This run uses the ASAP7 PDK with modified .lib files. The gates' delay, capacitance and power values were changed, so the results differ from those of the original ASAP7. The other PDK files (.lef, .gds, wire RC) are unchanged.

[src/rtl/segment_pkg.sv]
// rtl/segment_pkg.sv - shared types, constants and ASCII to 14-segment font for the scroller
package segment_pkg;

  typedef enum logic {
    ST_IDLE = 1'b0,
    ST_SHOW = 1'b1
  } state_t;

  localparam int DIGITS     = 6;
  localparam int SEG_MSB    = 13;
  localparam int SEG_DP_BIT = 14;

  // Entries 0-9 are '0'..'9', entries 10-35 are 'A'..'Z'
  localparam logic [13:0] SEG_TABLE [36] = '{
    14'h0C3F, 14'h0006, 14'h00DB, 14'h008F, 14'h00E6,
    14'h2069, 14'h00FD, 14'h0007, 14'h00FF, 14'h00EF,
    14'h00F7, 14'h128F, 14'h0039, 14'h120F, 14'h00F9,
    14'h0071, 14'h00BD, 14'h00F6, 14'h1209, 14'h001E,
    14'h2470, 14'h0038, 14'h0536, 14'h2136, 14'h003F,
    14'h00F3, 14'h203F, 14'h20F3, 14'h00ED, 14'h1201,
    14'h003E, 14'h0C30, 14'h2836, 14'h2D00, 14'h1500,
    14'h0C09
  };

  function automatic logic [13:0] ascii_to_seg(input logic [6:0] code);
    logic [13:0] seg;
    seg = '0;
    if (code >= 7'h30 && code <= 7'h39)
      seg = SEG_TABLE[6'(code - 7'h30)];
    else if (code >= 7'h41 && code <= 7'h5A)
      seg = SEG_TABLE[6'(code - 7'h41) + 6'd10];
    else if (code >= 7'h61 && code <= 7'h7A)
      seg = SEG_TABLE[6'(code - 7'h61) + 6'd10];
    return seg;
  endfunction

endpackage

[src/rtl/char_to_segments.sv]
// rtl/char_to_segments.sv - combinational buffer byte to 15-bit digit pattern
module char_to_segments
  import segment_pkg::*;
(
  input  logic [7:0]  i_char,
  output logic [14:0] o_pattern
);

  assign o_pattern[SEG_DP_BIT]  = i_char[7];
  assign o_pattern[SEG_MSB:0]   = ascii_to_seg(i_char[6:0]);

endmodule

[src/rtl/segment_scroller.sv]
// rtl/segment_scroller.sv - message buffer and six-column static/scrolling window
module segment_scroller
  import segment_pkg::*;
#(
  parameter int MSG_DEPTH = 16,
  parameter int ADDR_W    = 4,
  parameter int TICK_DIV  = 500000
) (
  input  logic              i_clk,
  input  logic              i_rst,
  input  logic              i_wr_en,
  input  logic [ADDR_W-1:0] i_wr_addr,
  input  logic [7:0]        i_wr_data,
  input  logic [ADDR_W:0]   i_msg_len,
  input  logic              i_start,
  input  logic              i_stop,
  output logic              o_busy,
  output logic [14:0]       o_digit0,
  output logic [14:0]       o_digit1,
  output logic [14:0]       o_digit2,
  output logic [14:0]       o_digit3,
  output logic [14:0]       o_digit4,
  output logic [14:0]       o_digit5
);

  localparam int                  PRESC_W   = $clog2(TICK_DIV);
  localparam logic [PRESC_W-1:0]  PRESC_MAX = PRESC_W'(TICK_DIV - 1);
  localparam logic [ADDR_W:0]     DEPTH_L   = (ADDR_W + 1)'(MSG_DEPTH);
  localparam logic [ADDR_W:0]     DIGITS_L  = (ADDR_W + 1)'(DIGITS);

  state_t              r_state, w_next_state;
  logic [7:0]          r_buf [MSG_DEPTH];
  logic [ADDR_W:0]     r_len;
  logic [ADDR_W-1:0]   r_pos;
  logic [PRESC_W-1:0]  r_presc;
  logic [14:0]         r_digit [DIGITS];
  logic [14:0]         w_pat [DIGITS];
  logic                w_restart, w_scroll, w_tick;
  logic [ADDR_W:0]     w_len_clamped;

  always_ff @(posedge i_clk or posedge i_rst) begin
    if (i_rst) r_state <= ST_IDLE;
    else       r_state <= w_next_state;
  end

  // Stop has priority; a zero-length Start is a no-op in either state
  always_comb begin
    w_next_state = r_state;
    w_restart    = 1'b0;
    if (i_stop) begin
      w_next_state = ST_IDLE;
    end else if (i_start && (i_msg_len != '0)) begin
      w_next_state = ST_SHOW;
      w_restart    = 1'b1;
    end
  end

  assign w_len_clamped = (i_msg_len > DEPTH_L) ? DEPTH_L : i_msg_len;
  assign w_scroll      = (r_state == ST_SHOW) && (r_len > DIGITS_L);
  assign w_tick        = w_scroll && (r_presc == PRESC_MAX);
  assign o_busy        = (r_state == ST_SHOW);

  always_ff @(posedge i_clk or posedge i_rst) begin
    if (i_rst) begin
      r_len   <= '0;
      r_pos   <= '0;
      r_presc <= '0;
    end else if (w_restart) begin
      r_len   <= w_len_clamped;
      r_pos   <= '0;
      r_presc <= '0;
    end else if (w_tick) begin
      r_presc <= '0;
      r_pos   <= ({1'b0, r_pos} == r_len - 1'b1) ? '0 : r_pos + 1'b1;
    end else if (w_scroll) begin
      r_presc <= r_presc + 1'b1;
    end
  end

  always_ff @(posedge i_clk or posedge i_rst) begin
    if (i_rst) begin
      for (int i = 0; i < MSG_DEPTH; i++) r_buf[i] <= 8'h20;
    end else if (i_wr_en) begin
      r_buf[i_wr_addr] <= i_wr_data;
    end
  end

  // pos < len and k < 6 < len while scrolling, so one conditional subtract wraps the index
  for (genvar k = 0; k < DIGITS; k++) begin : g_col
    logic [ADDR_W:0]   w_sum;
    logic [ADDR_W-1:0] w_idx;
    logic              w_col_on;

    assign w_sum    = {1'b0, r_pos} + (ADDR_W + 1)'(k);
    assign w_idx    = ADDR_W'((w_sum >= r_len) ? (w_sum - r_len) : w_sum);
    assign w_col_on = ((ADDR_W + 1)'(k) < r_len);

    char_to_segments u_enc (
      .i_char    (r_buf[w_idx]),
      .o_pattern (w_pat[k])
    );

    always_ff @(posedge i_clk or posedge i_rst) begin
      if (i_rst)                                  r_digit[k] <= '0;
      else if ((r_state == ST_SHOW) && w_col_on)  r_digit[k] <= w_pat[k];
      else                                        r_digit[k] <= '0;
    end
  end

  assign o_digit0 = r_digit[0];
  assign o_digit1 = r_digit[1];
  assign o_digit2 = r_digit[2];
  assign o_digit3 = r_digit[3];
  assign o_digit4 = r_digit[4];
  assign o_digit5 = r_digit[5];

endmodule

[config.mk]
export PLATFORM = asap7
export DESIGN_NAME = segment_scroller
export DESIGN_NICKNAME = d
export VERILOG_FILES = /design/src/rtl/segment_pkg.sv /design/src/rtl/char_to_segments.sv /design/src/rtl/segment_scroller.sv
export SDC_FILE = /design/constraint.sdc
export NUM_CORES = 2
export LEC_CHECK = 0
export ABC_AREA = 1
export BC_NLDM_LIB_FILES = /design/modified/asap7sc7p5t_AO_RVT_FF_nldm_211120.lib /design/modified/asap7sc7p5t_INVBUF_RVT_FF_nldm_220122.lib /design/modified/asap7sc7p5t_OA_RVT_FF_nldm_211120.lib /design/modified/asap7sc7p5t_SIMPLE_RVT_FF_nldm_211120.lib /design/modified/asap7sc7p5t_SEQ_RVT_FF_nldm_220123.lib
export BUFFER_PORTS_ARGS = -buffer_cell BUFx4_ASAP7_75t_R
export CAP_MARGIN = 10
export CORE_MARGIN = 1.2
export CORE_UTILIZATION = 60
export CORNER = BC
export CTS_BUF_LIST = BUFx16f_ASAP7_75t_R
export DETAILED_ROUTE_END_ITERATION = 6
export GPL_TIMING_DRIVEN = 0
export MAX_ROUTING_LAYER = M5
export PLACE_DENSITY = 0.8
export SLEW_MARGIN = 20
export SYNTH_ARGS = -nofsm -noshare
export SYNTH_HDL_FRONTEND = slang
export SYNTH_SLANG_ARGS = --single-unit
export TNS_END_PERCENT = 1
[constraint.sdc]
# times in ps, capacitances in fF
create_clock -name i_clk -period 2020 [get_ports i_clk]
set_input_delay 202 -clock i_clk [delete_from_list [all_inputs] [get_ports i_clk]]
set_output_delay 202 -clock i_clk [all_outputs]
set_load 2 [all_outputs]
[asap7_excerpts/config.mk]
# Excerpt of asap7/config.mk
# A value set with ?= is a default, which the design's own settings replace.
export DONT_USE_CELLS          = *x1p*_ASAP7* *xp*_ASAP7*
export DONT_USE_CELLS          += SDF* ICG*
export MIN_ROUTING_LAYER       ?= M2
export MIN_CLK_ROUTING_LAYER   ?= M4
export MAX_ROUTING_LAYER       ?= M7
[asap7_excerpts/tech.lef]
# Excerpt of asap7/lef/asap7_tech_1x_201209.lef
LAYER M2
  TYPE ROUTING ;
  DIRECTION HORIZONTAL ;
  WIDTH 0.018 ;
  PITCH 0.045 0.036 ;
END M2
LAYER M3
  TYPE ROUTING ;
  DIRECTION VERTICAL ;
  PITCH 0.036 ;
  WIDTH 0.018 ;
END M3
LAYER M4
  TYPE ROUTING ;
  DIRECTION HORIZONTAL ;
  PITCH 0.048 ;
  WIDTH 0.024 ;
END M4
LAYER M5
  TYPE ROUTING ;
  DIRECTION VERTICAL ;
  PITCH 0.048 ;
  WIDTH 0.024 ;
END M5
LAYER M6
  TYPE ROUTING ;
  DIRECTION HORIZONTAL ;
  PITCH 0.064 ;
  WIDTH 0.032 ;
END M6
LAYER M7
  TYPE ROUTING ;
  DIRECTION VERTICAL ;
  PITCH 0.064 ;
  WIDTH 0.032 ;
  TYPE ROUTING ;
  DIRECTION VERTICAL ;
END M7
# Excerpt of asap7/lef/asap7sc7p5t_28_R_1x_220121a.lef
SITE asap7sc7p5t
  CLASS CORE ;
  SIZE 0.054 BY 0.270 ;
END asap7sc7p5t
[asap7_excerpts/setRC.tcl]
# Excerpt of asap7/setRC.tcl
# kohm/um and fF/um, for estimates until the routed wires are extracted.
set_layer_rc -layer M2 -resistance 4.62311E-02 -capacitance 1.84542E-01
set_layer_rc -layer M3 -resistance 3.63251E-02 -capacitance 1.53955E-01
set_layer_rc -layer M4 -resistance 2.03083E-02 -capacitance 1.89434E-01
set_layer_rc -layer M5 -resistance 1.93005E-02 -capacitance 1.71593E-01
set_layer_rc -layer M6 -resistance 1.18619E-02 -capacitance 1.76146E-01
set_layer_rc -layer M7 -resistance 1.25311E-02 -capacitance 1.47030E-01
set_wire_rc -signal -resistance 3.23151E-02 -capacitance 1.73323E-01
set_wire_rc -clock -resistance 5.13971E-02 -capacitance 1.44549E-01
[asap7_excerpts/modified/cells.lib]
/* modified .lib: these are not the original PDK's values */
/* An excerpt, not the whole library; the values are the modified ones that the flow read. It holds,
   for a selection of cell families, the type with the most instances after synthesis. Some cells of
   the worst setup path after layout are included. Delay tables are given for some arcs of that
   path, cut to the rows and columns near its slews and loads. Where several tables fit an arc's
   edges, the slowest sets its delay; tables that set no delay on this path are left out. The other
   tables are samples, cut to their first index points. All files have the units and conditions of
   the first. Other cells, attributes and tables are omitted. */
/* /design/modified/asap7sc7p5t_AO_RVT_FF_nldm_211120.lib (modified) */
library (asap7sc7p5t_AO_RVT_FF_nldm_211120) {
  delay_model : table_lookup;
  capacitive_load_unit (1,ff);
  leakage_power_unit : "1pW";
  time_unit : "1ps";
  voltage_unit : "1V";
  input_threshold_pct_fall : 50;
  input_threshold_pct_rise : 50;
  nom_voltage : 0.77;
  output_threshold_pct_fall : 50;
  output_threshold_pct_rise : 50;
  slew_lower_threshold_pct_fall : 10;
  slew_lower_threshold_pct_rise : 10;
  slew_upper_threshold_pct_fall : 90;
  slew_upper_threshold_pct_rise : 90;
  lu_table_template (delay_template_7x7_x1) {
    variable_1 : input_net_transition;
    variable_2 : total_output_net_capacitance;
  }
  power_lut_template (power_template_7x7_x1) {
    variable_1 : input_transition_time;
    variable_2 : total_output_net_capacitance;
  }
  cell (AO21x1_ASAP7_75t_R) {
    area : 0.08748;
    leakage_power () {
      value : 54.9501;
    }
    pin (Y) {
      direction : output;
      function : "(A1 * A2) + (B)";
      max_capacitance : 46.08;
      internal_power () {
        related_pin : "B";
        when : "(!A1 * !A2)";
        rise_power (power_template_7x7_x1) {
          index_1 ("5, 10");
          index_2 ("0.72, 1.44");
          values ( \
            "0.0859485, 0.0899919", \
            "0.0818216, 0.0851488" \
          );
        }
      }
    }
    pin (A1) {
      direction : input;
      capacitance : 0.551807;
      rise_capacitance : 0.551807;
      fall_capacitance : 0.544321;
    }
    pin (A2) {
      direction : input;
      capacitance : 0.564414;
      rise_capacitance : 0.564414;
      fall_capacitance : 0.564261;
    }
    pin (B) {
      direction : input;
      capacitance : 0.564672;
      rise_capacitance : 0.557868;
      fall_capacitance : 0.564672;
    }
  }
  cell (AOI21x1_ASAP7_75t_R) {
    area : 0.11664;
    pin (Y) {
      direction : output;
      function : "(!A1 * !B) + (!A2 * !B)";
      max_capacitance : 23.04;
      timing () {
        related_pin : "A2";
        timing_sense : negative_unate;
        timing_type : combinational;
        cell_rise (delay_template_7x7_x1) {
          index_1 ("10, 20, 40");
          index_2 ("0.36, 0.72, 1.44, 2.88, 5.76, 11.52, 23.04");
          values ( \
            "6.2901, 7.10812, 8.63687, 11.6322, 17.5516, 29.4194, 53.0208", \
            "7.60989, 8.57345, 10.3397, 13.5779, 19.5558, 31.4063, 54.9955", \
            "9.52025, 10.6814, 12.8212, 16.5892, 23.266, 35.3111, 58.7913" \
          );
        }
      }
    }
    pin (A1) {
      direction : input;
      capacitance : 1.10341;
      rise_capacitance : 1.08872;
      fall_capacitance : 1.10341;
    }
    pin (A2) {
      direction : input;
      capacitance : 0.969895;
      rise_capacitance : 0.969068;
      fall_capacitance : 0.969895;
    }
    pin (B) {
      direction : input;
      capacitance : 1.10504;
      rise_capacitance : 1.10504;
      fall_capacitance : 1.10283;
    }
  }
}
/* /design/modified/asap7sc7p5t_INVBUF_RVT_FF_nldm_220122.lib (modified) */
library (asap7sc7p5t_INVBUF_RVT_FF_nldm_211120) {
  lu_table_template (delay_template_7x7_x1) {
    variable_1 : input_net_transition;
    variable_2 : total_output_net_capacitance;
  }
  cell (BUFx2_ASAP7_75t_R) {
    area : 0.0729;
    leakage_power () {
      value : 72.1922;
    }
    pin (Y) {
      direction : output;
      function : "A";
      max_capacitance : 92.16;
      timing () {
        related_pin : "A";
        timing_sense : positive_unate;
        timing_type : combinational;
        cell_fall (delay_template_7x7_x1) {
          index_1 ("10, 20");
          index_2 ("11.52, 23.04");
          values ( \
            "34.964, 51.806", \
            "38.8325, 55.6653" \
          );
        }
      }
    }
    pin (A) {
      direction : input;
      capacitance : 0.663598;
      rise_capacitance : 0.663598;
      fall_capacitance : 0.663212;
    }
  }
  cell (INVx1_ASAP7_75t_R) {
    area : 0.04374;
    leakage_power () {
      value : 27.0714;
    }
    pin (Y) {
      direction : output;
      function : "!A";
      max_capacitance : 46.08;
      timing () {
        related_pin : "A";
        timing_sense : negative_unate;
        timing_type : combinational;
        cell_fall (delay_template_7x7_x1) {
          index_1 ("5, 10, 20, 40, 80");
          index_2 ("0.72, 1.44, 2.88, 5.76");
          values ( \
            "5.16292, 7.01667, 10.7023, 18.0391", \
            "6.50147, 8.73038, 12.5067, 19.7721", \
            "8.18554, 11.1762, 15.7948, 23.3741", \
            "10.2861, 14.3184, 20.5637, 29.9749", \
            "12.7667, 18.1775, 26.4231, 39.1896" \
          );
        }
      }
    }
    pin (A) {
      direction : input;
      capacitance : 0.635856;
      rise_capacitance : 0.635821;
      fall_capacitance : 0.635856;
    }
  }
}
/* /design/modified/asap7sc7p5t_OA_RVT_FF_nldm_211120.lib (modified) */
library (asap7sc7p5t_OA_RVT_FF_nldm_211120) {
  lu_table_template (delay_template_7x7_x1) {
    variable_1 : input_net_transition;
    variable_2 : total_output_net_capacitance;
  }
  cell (OA21x2_ASAP7_75t_R) {
    area : 0.10206;
    leakage_power () {
      value : 66.3001;
    }
    pin (Y) {
      direction : output;
      function : "(A1 * B) + (A2 * B)";
      max_capacitance : 92.16;
    }
    pin (A1) {
      direction : input;
      capacitance : 0.618357;
      rise_capacitance : 0.61012;
      fall_capacitance : 0.618357;
    }
    pin (A2) {
      direction : input;
      capacitance : 0.64849;
      rise_capacitance : 0.64849;
      fall_capacitance : 0.648421;
    }
    pin (B) {
      direction : input;
      capacitance : 0.636321;
      rise_capacitance : 0.636321;
      fall_capacitance : 0.629252;
    }
  }
  cell (OAI21x1_ASAP7_75t_R) {
    area : 0.11664;
    pin (Y) {
      direction : output;
      function : "(!A1 * !A2) + (!B)";
      max_capacitance : 46.08;
      timing () {
        related_pin : "A2";
        timing_sense : negative_unate;
        timing_type : combinational;
        cell_fall (delay_template_7x7_x1) {
          index_1 ("10, 20");
          index_2 ("0.72, 1.44");
          values ( \
            "8.02547, 9.83008", \
            "9.53674, 11.5758" \
          );
        }
      }
    }
    pin (A1) {
      direction : input;
      capacitance : 1.23921;
      rise_capacitance : 1.23921;
      fall_capacitance : 1.22492;
    }
    pin (A2) {
      direction : input;
      capacitance : 1.07892;
      rise_capacitance : 1.07761;
      fall_capacitance : 1.07892;
    }
    pin (B) {
      direction : input;
      capacitance : 1.37889;
      rise_capacitance : 1.37827;
      fall_capacitance : 1.37889;
    }
  }
}
/* /design/modified/asap7sc7p5t_SIMPLE_RVT_FF_nldm_211120.lib (modified) */
library (asap7sc7p5t_SIMPLE_RVT_FF_nldm_250407) {
  lu_table_template (delay_template_7x7) {
    variable_1 : input_net_transition;
    variable_2 : total_output_net_capacitance;
  }
  power_lut_template (power_template_7x7) {
    variable_1 : input_transition_time;
    variable_2 : total_output_net_capacitance;
  }
  cell (AND3x1_ASAP7_75t_R) {
    area : 0.08748;
    cell_leakage_power : 67.7064;
    leakage_power () {
      value : 67.7064;
    }
    pin (Y) {
      direction : output;
      function : "(A * B * C)";
      max_capacitance : 46.08;
      timing () {
        related_pin : "A";
        timing_sense : positive_unate;
        timing_type : combinational;
        cell_rise (delay_template_7x7) {
          index_1 ("10, 20, 40");
          index_2 ("0.72, 1.44, 2.88");
          values ( \
            "16.1008, 18.5109, 22.6429", \
            "18.4573, 20.8801, 25.0251", \
            "21.6316, 24.0786, 28.3305" \
          );
        }
      }
    }
    pin (A) {
      direction : input;
      capacitance : 0.594523;
      rise_capacitance : 0.593704;
      fall_capacitance : 0.594523;
    }
    pin (B) {
      direction : input;
      capacitance : 0.557327;
      rise_capacitance : 0.557327;
      fall_capacitance : 0.547161;
    }
    pin (C) {
      direction : input;
      capacitance : 0.587329;
      rise_capacitance : 0.587329;
      fall_capacitance : 0.576465;
    }
  }
  cell (FAx1_ASAP7_75t_R) {
    area : 0.20412;
    cell_leakage_power : 98.8924;
    leakage_power () {
      value : 98.8924;
    }
    pin (CON) {
      direction : output;
      function : "(!A * !B) + (!A * !CI) + (!B * !CI)";
      max_capacitance : 46.08;
      timing () {
        related_pin : "CI";
        timing_sense : negative_unate;
        timing_type : combinational;
        when : "(!A * B)";
        cell_rise (delay_template_7x7) {
          index_1 ("10, 20, 40, 80");
          index_2 ("0.72, 1.44, 2.88");
          values ( \
            "14.6022, 18.4314, 25.9044", \
            "17.6223, 21.4343, 28.9151", \
            "22.5768, 27.2122, 35.138", \
            "29.2521, 35.3313, 45.5893" \
          );
        }
      }
    }
    pin (SN) {
      direction : output;
      function : "(A * B * !CI) + (A * !B * CI) + (!A * B * CI) + (!A * !B * !CI)";
      max_capacitance : 46.08;
    }
    pin (A) {
      direction : input;
      capacitance : 1.69592;
      rise_capacitance : 1.69592;
      fall_capacitance : 1.69436;
    }
    pin (B) {
      direction : input;
      capacitance : 1.86084;
      rise_capacitance : 1.85813;
      fall_capacitance : 1.86084;
    }
    pin (CI) {
      direction : input;
      capacitance : 1.37057;
      rise_capacitance : 1.3687;
      fall_capacitance : 1.37057;
    }
  }
  cell (NAND2x1_ASAP7_75t_R) {
    area : 0.08748;
    cell_leakage_power : 49.6555;
    leakage_power () {
      value : 49.6555;
    }
    pin (Y) {
      direction : output;
      function : "(!A) + (!B)";
      max_capacitance : 46.08;
    }
    pin (A) {
      direction : input;
      capacitance : 1.02503;
      rise_capacitance : 1.02503;
      fall_capacitance : 0.993044;
    }
    pin (B) {
      direction : input;
      capacitance : 1.02652;
      rise_capacitance : 1.02499;
      fall_capacitance : 1.02652;
    }
  }
  cell (NAND2x2_ASAP7_75t_R) {
    area : 0.1458;
    pin (Y) {
      direction : output;
      function : "(!A) + (!B)";
      max_capacitance : 92.16;
      timing () {
        related_pin : "A";
        timing_sense : negative_unate;
        timing_type : combinational;
        cell_rise (delay_template_7x7) {
          index_1 ("20, 40");
          index_2 ("1.44, 2.88, 5.76");
          values ( \
            "14.3035, 17.1462, 21.9573", \
            "19.1616, 22.8176, 29.0912" \
          );
        }
      }
    }
    pin (A) {
      direction : input;
      capacitance : 1.99414;
      rise_capacitance : 1.99414;
      fall_capacitance : 1.93438;
    }
    pin (B) {
      direction : input;
      capacitance : 2.11067;
      rise_capacitance : 2.10705;
      fall_capacitance : 2.11067;
    }
  }
  cell (NOR2x1_ASAP7_75t_R) {
    area : 0.08748;
    cell_leakage_power : 52.2951;
    leakage_power () {
      value : 52.2951;
    }
    pin (Y) {
      direction : output;
      function : "(!A * !B)";
      max_capacitance : 46.08;
      internal_power () {
        related_pin : "B";
        rise_power (power_template_7x7) {
          index_1 ("5, 10, 20");
          index_2 ("0.72, 1.44");
          values ( \
            "0.454566, 0.465071", \
            "0.442886, 0.451598", \
            "0.440822, 0.445243" \
          );
        }
      }
    }
    pin (A) {
      direction : input;
      capacitance : 0.947813;
      rise_capacitance : 0.915893;
      fall_capacitance : 0.947813;
    }
    pin (B) {
      direction : input;
      capacitance : 0.960645;
      rise_capacitance : 0.960645;
      fall_capacitance : 0.95894;
    }
  }
  cell (NOR2x2_ASAP7_75t_R) {
    area : 0.1458;
    pin (Y) {
      direction : output;
      function : "(!A * !B)";
      max_capacitance : 92.16;
      timing () {
        related_pin : "B";
        timing_sense : negative_unate;
        timing_type : combinational;
        cell_fall (delay_template_7x7) {
          index_1 ("40, 80");
          index_2 ("5.76, 11.52");
          values ( \
            "19.1263, 27.2874", \
            "24.7218, 35.4901" \
          );
        }
      }
    }
    pin (A) {
      direction : input;
      capacitance : 1.83423;
      rise_capacitance : 1.77374;
      fall_capacitance : 1.83423;
    }
    pin (B) {
      direction : input;
      capacitance : 1.93712;
      rise_capacitance : 1.93712;
      fall_capacitance : 1.93345;
    }
  }
  cell (OR4x1_ASAP7_75t_R) {
    area : 0.10206;
    cell_leakage_power : 50.5347;
    leakage_power () {
      value : 50.5347;
    }
    pin (Y) {
      direction : output;
      function : "(A) + (B) + (C) + (D)";
      max_capacitance : 46.08;
      timing () {
        related_pin : "A";
        timing_sense : positive_unate;
        timing_type : combinational;
        cell_rise (delay_template_7x7) {
          index_1 ("5, 10");
          index_2 ("0.72, 1.44, 2.88");
          values ( \
            "11.4788, 13.8488, 18.2937", \
            "13.1189, 15.4918, 19.9497" \
          );
        }
      }
    }
    pin (A) {
      direction : input;
      capacitance : 0.775177;
      rise_capacitance : 0.775177;
      fall_capacitance : 0.773348;
    }
    pin (B) {
      direction : input;
      capacitance : 0.724101;
      rise_capacitance : 0.71053;
      fall_capacitance : 0.724101;
    }
    pin (C) {
      direction : input;
      capacitance : 0.722554;
      rise_capacitance : 0.707606;
      fall_capacitance : 0.722554;
    }
    pin (D) {
      direction : input;
      capacitance : 0.743923;
      rise_capacitance : 0.727671;
      fall_capacitance : 0.743923;
    }
  }
  cell (TIEHIx1_ASAP7_75t_R) {
    area : 0.04374;
    cell_leakage_power : 0.700525;
    leakage_power () {
      value : 0.700525;
    }
    pin (H) {
      direction : output;
      function : "1";
    }
  }
  cell (XOR2x2_ASAP7_75t_R) {
    area : 0.16038;
    cell_leakage_power : 126.176;
    leakage_power () {
      value : 126.176;
    }
    pin (Y) {
      direction : output;
      function : "(A * !B) + (!A * B)";
      max_capacitance : 92.16;
      timing () {
        related_pin : "A";
        timing_sense : non_unate;
        timing_type : combinational;
        cell_rise (delay_template_7x7) {
          index_1 ("5, 10, 20");
          index_2 ("1.44, 2.88, 5.76");
          values ( \
            "26.0527, 28.9684, 33.9319", \
            "27.7076, 30.628, 35.5905", \
            "30.5857, 33.5086, 38.4742" \
          );
        }
      }
    }
    pin (A) {
      direction : input;
      capacitance : 0.906202;
      rise_capacitance : 0.836034;
      fall_capacitance : 0.906202;
    }
    pin (B) {
      direction : input;
      capacitance : 0.984383;
      rise_capacitance : 0.984383;
      fall_capacitance : 0.978432;
    }
  }
}
/* /design/modified/asap7sc7p5t_SEQ_RVT_FF_nldm_220123.lib (modified) */
library (asap7sc7p5t_SEQ_RVT_FF_nldm_220123) {
  lu_table_template (delay_template_7x7) {
    variable_1 : input_net_transition;
    variable_2 : total_output_net_capacitance;
  }
  power_lut_template (passive_power_template_7x1) {
    variable_1 : input_transition_time;
  }
  cell (DFFASRHQNx1_ASAP7_75t_R) {
    area : 0.37908;
    leakage_power () {
      value : 234.525;
    }
    pin (QN) {
      direction : output;
      function : "IQN";
      max_capacitance : 46.08;
      timing () {
        related_pin : "CLK";
        timing_sense : non_unate;
        timing_type : rising_edge;
        cell_rise (delay_template_7x7) {
          index_1 ("10, 20");
          index_2 ("2.88, 5.76, 11.52");
          values ( \
            "64.0968, 77.0626, 99.1726", \
            "67.7251, 80.6949, 102.797" \
          );
        }
      }
    }
    pin (CLK) {
      direction : input;
      capacitance : 0.49812;
      rise_capacitance : 0.49812;
      fall_capacitance : 0.497928;
      internal_power () {
        when : "(!D * !RESETN * !SETN * !QN)";
        rise_power (passive_power_template_7x1) {
          index_1 ("5, 10, 20");
          values ( \
            "0.371295, 0.365923, 0.360719" \
          );
        }
      }
    }
    pin (D) {
      direction : input;
      capacitance : 0.617195;
      rise_capacitance : 0.617195;
      fall_capacitance : 0.614306;
    }
    pin (RESETN) {
      direction : input;
      capacitance : 0.79488;
      rise_capacitance : 0.79488;
      fall_capacitance : 0.7923;
    }
    pin (SETN) {
      direction : input;
      capacitance : 1.15282;
      rise_capacitance : 1.15049;
      fall_capacitance : 1.15282;
    }
    ff (IQN,IQNN) {
      clear : "!SETN";
      clocked_on : "CLK";
      next_state : "!D";
      preset : "!RESETN";
    }
  }
}
(results with the modified .lib)
# The excerpt's cells in the synthesized netlist
[synth_cells_by_type] cell="AO21x1" count=794 total_area_um2=69.459
[synth_cells_by_type] cell="AOI21x1" count=540 total_area_um2=62.986
[synth_cells_by_type] cell="INVx1" count=460 total_area_um2=20.120
[synth_cells_by_type] cell="NOR2x1" count=457 total_area_um2=39.978
[synth_cells_by_type] cell="NAND2x1" count=324 total_area_um2=28.344
[synth_cells_by_type] cell="DFFASRHQNx1" count=247 total_area_um2=93.633
[synth_cells_by_type] cell="BUFx2" count=163 total_area_um2=11.883
[synth_cells_by_type] cell="AND3x1" count=140 total_area_um2=12.247
[synth_cells_by_type] cell="OA21x2" count=84 total_area_um2=8.573
[synth_cells_by_type] cell="OAI21x1" count=69 total_area_um2=8.048
[synth_cells_by_type] cell="NOR2x2" count=28 total_area_um2=4.082
[synth_cells_by_type] cell="XOR2x2" count=20 total_area_um2=3.208
[synth_cells_by_type] cell="FAx1" count=10 total_area_um2=2.041
[synth_cells_by_type] cell="OR4x1" count=9 total_area_um2=0.919
[synth_cells_by_type] cell="NAND2x2" count=7 total_area_um2=1.021
[synth_cells_by_type] cell="TIEHIx1" count=1 total_area_um2=0.044
[synth_cells_by_type] cell="other types (30)" count=484 total_area_um2=56.775
[synth_cells_by_type] cell="total" count=3837 total_area_um2=423.359

# Cell delays on the worst setup path of the routed design
# Extracted parasitics: loads include the wires, and delays are computed at the effective capacitance, not at the whole load.
[layout_path_start] path_type="flip-flop to flip-flop" launch_clock_arrival_ps=76.4
[layout_arcs] cell="DFFASRHQNx1" arc="CLK to QN" edge_in_out="rise to rise" wire_delay_in_ps=0.0 input_slew_ps=17.1 output_load_fF=10.33 cell_delay_ps=96.6 t_out_ps=172.9
[layout_arcs] cell="BUFx6f" arc="A to Y" edge_in_out="rise to rise" wire_delay_in_ps=0.7 input_slew_ps=97.7 output_load_fF=12.27 cell_delay_ps=36.5 t_out_ps=210.1
[layout_arcs] cell="AND2x2" arc="B to Y" edge_in_out="rise to rise" wire_delay_in_ps=2.3 input_slew_ps=24.0 output_load_fF=2.10 cell_delay_ps=19.0 t_out_ps=231.5
[layout_arcs] cell="NOR2x1" arc="B to Y" edge_in_out="rise to fall" wire_delay_in_ps=0.2 input_slew_ps=10.0 output_load_fF=7.25 cell_delay_ps=21.2 t_out_ps=252.8
[layout_arcs] cell="FAx1" arc="CI to CON" edge_in_out="fall to rise" wire_delay_in_ps=0.8 input_slew_ps=43.2 output_load_fF=2.29 cell_delay_ps=32.6 t_out_ps=286.2
[layout_arcs] cell="INVx1" arc="A to Y" edge_in_out="rise to fall" wire_delay_in_ps=0.2 input_slew_ps=51.4 output_load_fF=1.41 cell_delay_ps=15.2 t_out_ps=301.6
[layout_arcs] cell="FAx1" arc="CI to CON" edge_in_out="fall to rise" wire_delay_in_ps=0.1 input_slew_ps=19.5 output_load_fF=0.76 cell_delay_ps=17.7 t_out_ps=319.3
[layout_arcs] cell="INVx1" arc="A to Y" edge_in_out="rise to fall" wire_delay_in_ps=0.1 input_slew_ps=38.9 output_load_fF=2.67 cell_delay_ps=19.3 t_out_ps=338.7
[layout_arcs] cell="AOI21x1" arc="B to Y" edge_in_out="fall to rise" wire_delay_in_ps=0.2 input_slew_ps=24.6 output_load_fF=2.22 cell_delay_ps=13.8 t_out_ps=352.6
[layout_arcs] cell="INVx1" arc="A to Y" edge_in_out="rise to fall" wire_delay_in_ps=0.3 input_slew_ps=17.6 output_load_fF=1.09 cell_delay_ps=9.2 t_out_ps=362.1
[layout_arcs] cell="AOI21x1" arc="A2 to Y" edge_in_out="fall to rise" wire_delay_in_ps=0.1 input_slew_ps=10.9 output_load_fF=9.62 cell_delay_ps=25.0 t_out_ps=387.2
[layout_arcs] cell="AND2x2" arc="A to Y" edge_in_out="rise to rise" wire_delay_in_ps=0.6 input_slew_ps=51.0 output_load_fF=1.14 cell_delay_ps=18.8 t_out_ps=406.6
[layout_arcs] cell="AOI21x1" arc="B to Y" edge_in_out="rise to fall" wire_delay_in_ps=0.1 input_slew_ps=7.7 output_load_fF=1.13 cell_delay_ps=5.4 t_out_ps=412.2
[layout_arcs] cell="BUFx2" arc="A to Y" edge_in_out="fall to fall" wire_delay_in_ps=0.2 input_slew_ps=10.0 output_load_fF=14.36 cell_delay_ps=35.8 t_out_ps=448.2
[layout_arcs] cell="INVx2" arc="A to Y" edge_in_out="fall to rise" wire_delay_in_ps=6.8 input_slew_ps=56.5 output_load_fF=12.93 cell_delay_ps=37.4 t_out_ps=492.4
[layout_arcs] cell="AOI21x1" arc="B to Y" edge_in_out="rise to fall" wire_delay_in_ps=7.6 input_slew_ps=62.4 output_load_fF=1.07 cell_delay_ps=11.0 t_out_ps=511.0
[layout_arcs] cell="AOI22x1" arc="B1 to Y" edge_in_out="fall to rise" wire_delay_in_ps=0.1 input_slew_ps=14.7 output_load_fF=11.28 cell_delay_ps=29.7 t_out_ps=540.8
[layout_arcs] cell="NOR2x2" arc="B to Y" edge_in_out="rise to fall" wire_delay_in_ps=2.6 input_slew_ps=61.9 output_load_fF=7.78 cell_delay_ps=24.6 t_out_ps=568.0
[layout_arcs] cell="AOI21x1" arc="A2 to Y" edge_in_out="fall to rise" wire_delay_in_ps=1.4 input_slew_ps=34.2 output_load_fF=6.51 cell_delay_ps=23.2 t_out_ps=592.5
[layout_arcs] cell="NAND2x1" arc="B to Y" edge_in_out="rise to fall" wire_delay_in_ps=1.1 input_slew_ps=39.3 output_load_fF=3.97 cell_delay_ps=23.5 t_out_ps=617.1
[layout_arcs] cell="NAND2x2" arc="A to Y" edge_in_out="fall to rise" wire_delay_in_ps=0.4 input_slew_ps=37.0 output_load_fF=5.49 cell_delay_ps=27.3 t_out_ps=644.8
[layout_arcs] cell="BUFx6f" arc="A to Y" edge_in_out="rise to rise" wire_delay_in_ps=0.6 input_slew_ps=32.3 output_load_fF=10.52 cell_delay_ps=26.6 t_out_ps=672.0
[layout_arcs] cell="AND3x1" arc="A to Y" edge_in_out="rise to rise" wire_delay_in_ps=1.3 input_slew_ps=19.3 output_load_fF=1.94 cell_delay_ps=22.0 t_out_ps=695.3
[layout_arcs] cell="OAI21x1" arc="A2 to Y" edge_in_out="rise to fall" wire_delay_in_ps=0.5 input_slew_ps=15.5 output_load_fF=1.14 cell_delay_ps=10.0 t_out_ps=705.7
[layout_arcs] cell="AOI21x1" arc="A2 to Y" edge_in_out="fall to rise" wire_delay_in_ps=0.1 input_slew_ps=18.8 output_load_fF=0.81 cell_delay_ps=8.6 t_out_ps=714.4
[layout_capture] t_arrival_ps=714.5 required_ps=2077.9 setup_slack_ps=1363.4

(results with the modified .lib)
==> results.md <==
* Status: complete, no violations
* Minimum clock period at 656.7 ps
* Area Overhead vs Synth at 8.937%
* CP most frequent cell: AOI21x1
* Hold wc startpoint: r_presc[18]
* Arrival @ worst endpoint at 715 ps
* Avg Cell Area, Syn at 0.1103 um^2
* Critical path type: reg2reg
* Most used flip-flop cell after synthesis: DFFASRHQNx1
* Die width at 28.96 um
* Cell area after synthesis at 423.4 um^2
* Clk slew on worst S/H paths at 17 ps
* R2r startpoint: r_pos[1]
* Req. time, crit path at 2078 ps
* Max-cap violations at 0
* Final period util at 32.51%
* Detailed Place HPWL at 9.488 mm
* Via count at 36240
* Initial DRT Pass Iterations at 6
* Pin count of the biggest net entering global routing at 44
* Vias in the first global route at 31130
* Comb power frac at 68.9%
* Fin util at 66.42%
* Static leakage at 214.2 nW
* Worst slew pin tran at 117.9 ps
* Max_slew headroom at 63.15%
* Hold Path Sink: r_presc[18]
* Fraction of layout cells with a size suffix above 1 at 17.10%
* Clk root buf: BUFx16f
* Total track usage at 21.51%
* I/O pin cnt at 113
* Worst vdd ir at 1801 uV
* Warning count from the yosys run at 1
* CP max FO at 10
* # resized after CTS at 0
* Global route overflow at 0
* Port bufs at 112
* Inst Count DP at 4444
* Flop pwr share at 20.4%
* Core ar. at 694.4 um^2
* RSZ-0062 raised after global routing: false
* Fin Setup TNS at 0 ps
* Post-synthesis sequential area ratio at 22.12%
* CP peak stage delay at 97 ps
* Drt drc at 0
* First-pass GRT wire length at 17.70 mm
* Internal at 0.6277 mW
* Later-pin clock latency in the skew report at 79 ps
* Clock skew at 9.841 ps
* Crit. End Element: flop
* FF-to-FF setup slack at 1363 ps
* CP Cell Sequence: BUFx6f > AND2x2 > NOR2x1 > FAx1 > INVx1 > FAx1 > INVx1 > AOI21x1 > INVx1 > AOI21x1 > AND2x2 > AOI21x1 > BUFx2 > INVx2 > AOI21x1 > AOI22x1 > NOR2x2 > AOI21x1 > NAND2x1 > NAND2x2 > BUFx6f > AND3x1 > OAI21x1 > AOI21x1
* Drt first-iter violations at 902
* Post-synthesis cell type count at 46
* R2R depth at 24
* Post-synthesis cell count at 3837
* Non-filler cells, final at 4470
* CTS hold repair buffers at 0
* Final Setup Violations at 0
* Antenna viol nets, final at 0
* Hold Crit Depth at 2
* Full die area at 838.9 um^2
* Critical path startpoint category: flop
* Sw Ratio at 55.67%
* Sink Count at 247
* CTS Buf Count at 15
* Final Hold Fails at 0
* CTS tree: built
* Worst R2R End: o_digit5[4]
* Flops & latches, synth at 247
* PD cells at 3071 mW/mm^2
* Row cnt at 97
* Crit-path slowest cell: DFFASRHQNx1
* Post-synth ARST share at 100.0%
* Post-CTS setup buffer count at 0
* Antenna cells at 0
* Critical path buffers and inverters at 7
* Via/cell ratio at 8.107
* Die height at 28.96 um
* Post-DR wirelength/cell at 2.657 um
* Final #Nets at 4250
* Routed WL at 11.88 mm
* Placer congestion estimate at 0.7582
* Switching pwr at 0.7886 mW
* Pins Over Slew Limit at 0
* Initial Util at 60.97%
* Clock Power Share at 10.7%
* H-tree depth at 1
* Clock Path Buffers at 3
* CP top delay family: buffers and inverters
* HP Class: reg2reg
* Fmax achieved at 1.523 GHz
cells in the final DEF (no fill, tap or decap), types with 84 or more instances in the layout:
cell type,count
AND2x2,131
AND3x1,140
AO21x1,794
AOI21x1,540
BUFx2,163
BUFx4,112
DFFASRHQNx1,247
INVx1,459
NAND2x1,324
NOR2x1,457
OA21x2,84
TIEHIx1,247
cell families (layout without fill, tap and decap cells):
family / Yosys count / after routing / synth area share, %
other cells: 1 / 247 / 0.01033
fa+ha+maj: 10 / 10 / 0.4821
buf+inv: 747 / 891 / 10.17
flops: 247 / 247 / 22.12
xor+xnor: 27 / 27 / 1.030
simple gates: 1177 / 1177 / 25.98
compound gates: 1628 / 1628 / 40.20
worst max path at each step:
stage / startpoint / end / slack, ps / cells past startpoint
6_report: r_pos[1] / o_digit5[4] / 1363 / 24
5_1_grt: r_pos[1] / o_digit5[4] / 1349 / 24
4_1_cts: r_pos[1] / o_digit5[4] / 1382 / 24
3_5_place_dp: r_pos[1] / o_digit5[4] / 1385 / 24
3_3_place_gp: i_rst / r_buf[61] / 773 / 2
2_1_floorplan: i_rst / r_buf[101] / 1060 / 1
metrics by stage:
step	setup slack [ps]	hold WS, ps	cell area, um^2	total power [mW]
2_1_floorplan	1060	53.85	434.1	1.092
3_3_place_gp	772.8	55.86	452.6	1.247
3_5_place_dp	1385	55.93	454.6	1.253
4_1_cts	1382	56.58	461.2	1.402
5_1_grt	1349	58.53	461.2	1.462
6_report	1363	56.25	461.2	1.417
cell type report:
type,instances,area (um^2)
clock buffer,17,5.453
timing repair buffer,118,13.36
sequential,247,93.63
clock inverter,9,1.152
buffer,241,20.05
multi-input combinational,2842,286.6
tie,247,10.80
fill,4080,233.2
tap,243,7.086
inverter,506,23.05
per-layer routing:
layer	part of all wire, %	routed length, um	track usage, %	vias up
M2	32	3763	38.40	19500
M1	-	-	-	13320
M3	52	6148	35.91	3159
M4	14	1685	3.042	253
M7	0	0	-	-
M6	0	0	-	0
M5	2.4	281	2.484	0
synthesized netlist by cell type, types with 9 or more instances:
master,n,area (um^2)
AOI22x1,65,9.477
DFFASRHQNx1,247,93.63
AOI211x1,30,5.249
NAND3x1,38,6.094
INVx2,33,1.925
FAx1,10,2.041
XOR2x2,20,3.208
INVx3,11,0.8019
BUFx2,163,11.88
NOR3x1,19,3.047
AO221x1,13,1.895
AOI21x1,540,62.99
BUFx6f,16,2.333
NOR2x1,457,39.98
NAND2x1,324,28.34
OAI21x1,69,8.048
INVx1,460,20.12
BUFx3,53,4.636
OA21x2,84,8.573
OR4x1,9,0.9185
AND2x2,131,11.46
NOR2x2,28,4.082
AND3x1,140,12.25
AO21x1,794,69.46
AO32x1,13,1.516
power by group through the flow:
stage,Combinational (mW),Sequential [mW],Clock (mW)
after floorplan,0.821,0.271,0
after global routing,1.02,0.289,0.157
after global placement,0.952,0.295,0
after CTS,0.964,0.286,0.152
final,0.976,0.289,0.152
after detailed placement,0.962,0.291,0
state kept, by name, summed over array words and instances (netlist names):
name and flops:
o_digit2 15, o_digit0 15, o_digit1 15, r_buf 128, o_digit3 15, r_pos 4, o_digit4 15, o_digit5 15
o_busy 1, r_len 5, r_presc 19
worst register-to-register path: cells and delay by family (launching register included):
family,cells,stage delay [ps]
adder cells (fa/ha/maj),2,51
buffers and inverters,7,189
flip-flops,1,97
AO/OA/AOI/OAI,8,137
AND/OR/NAND/NOR,7,165
(Power assumes the default switching activity.)
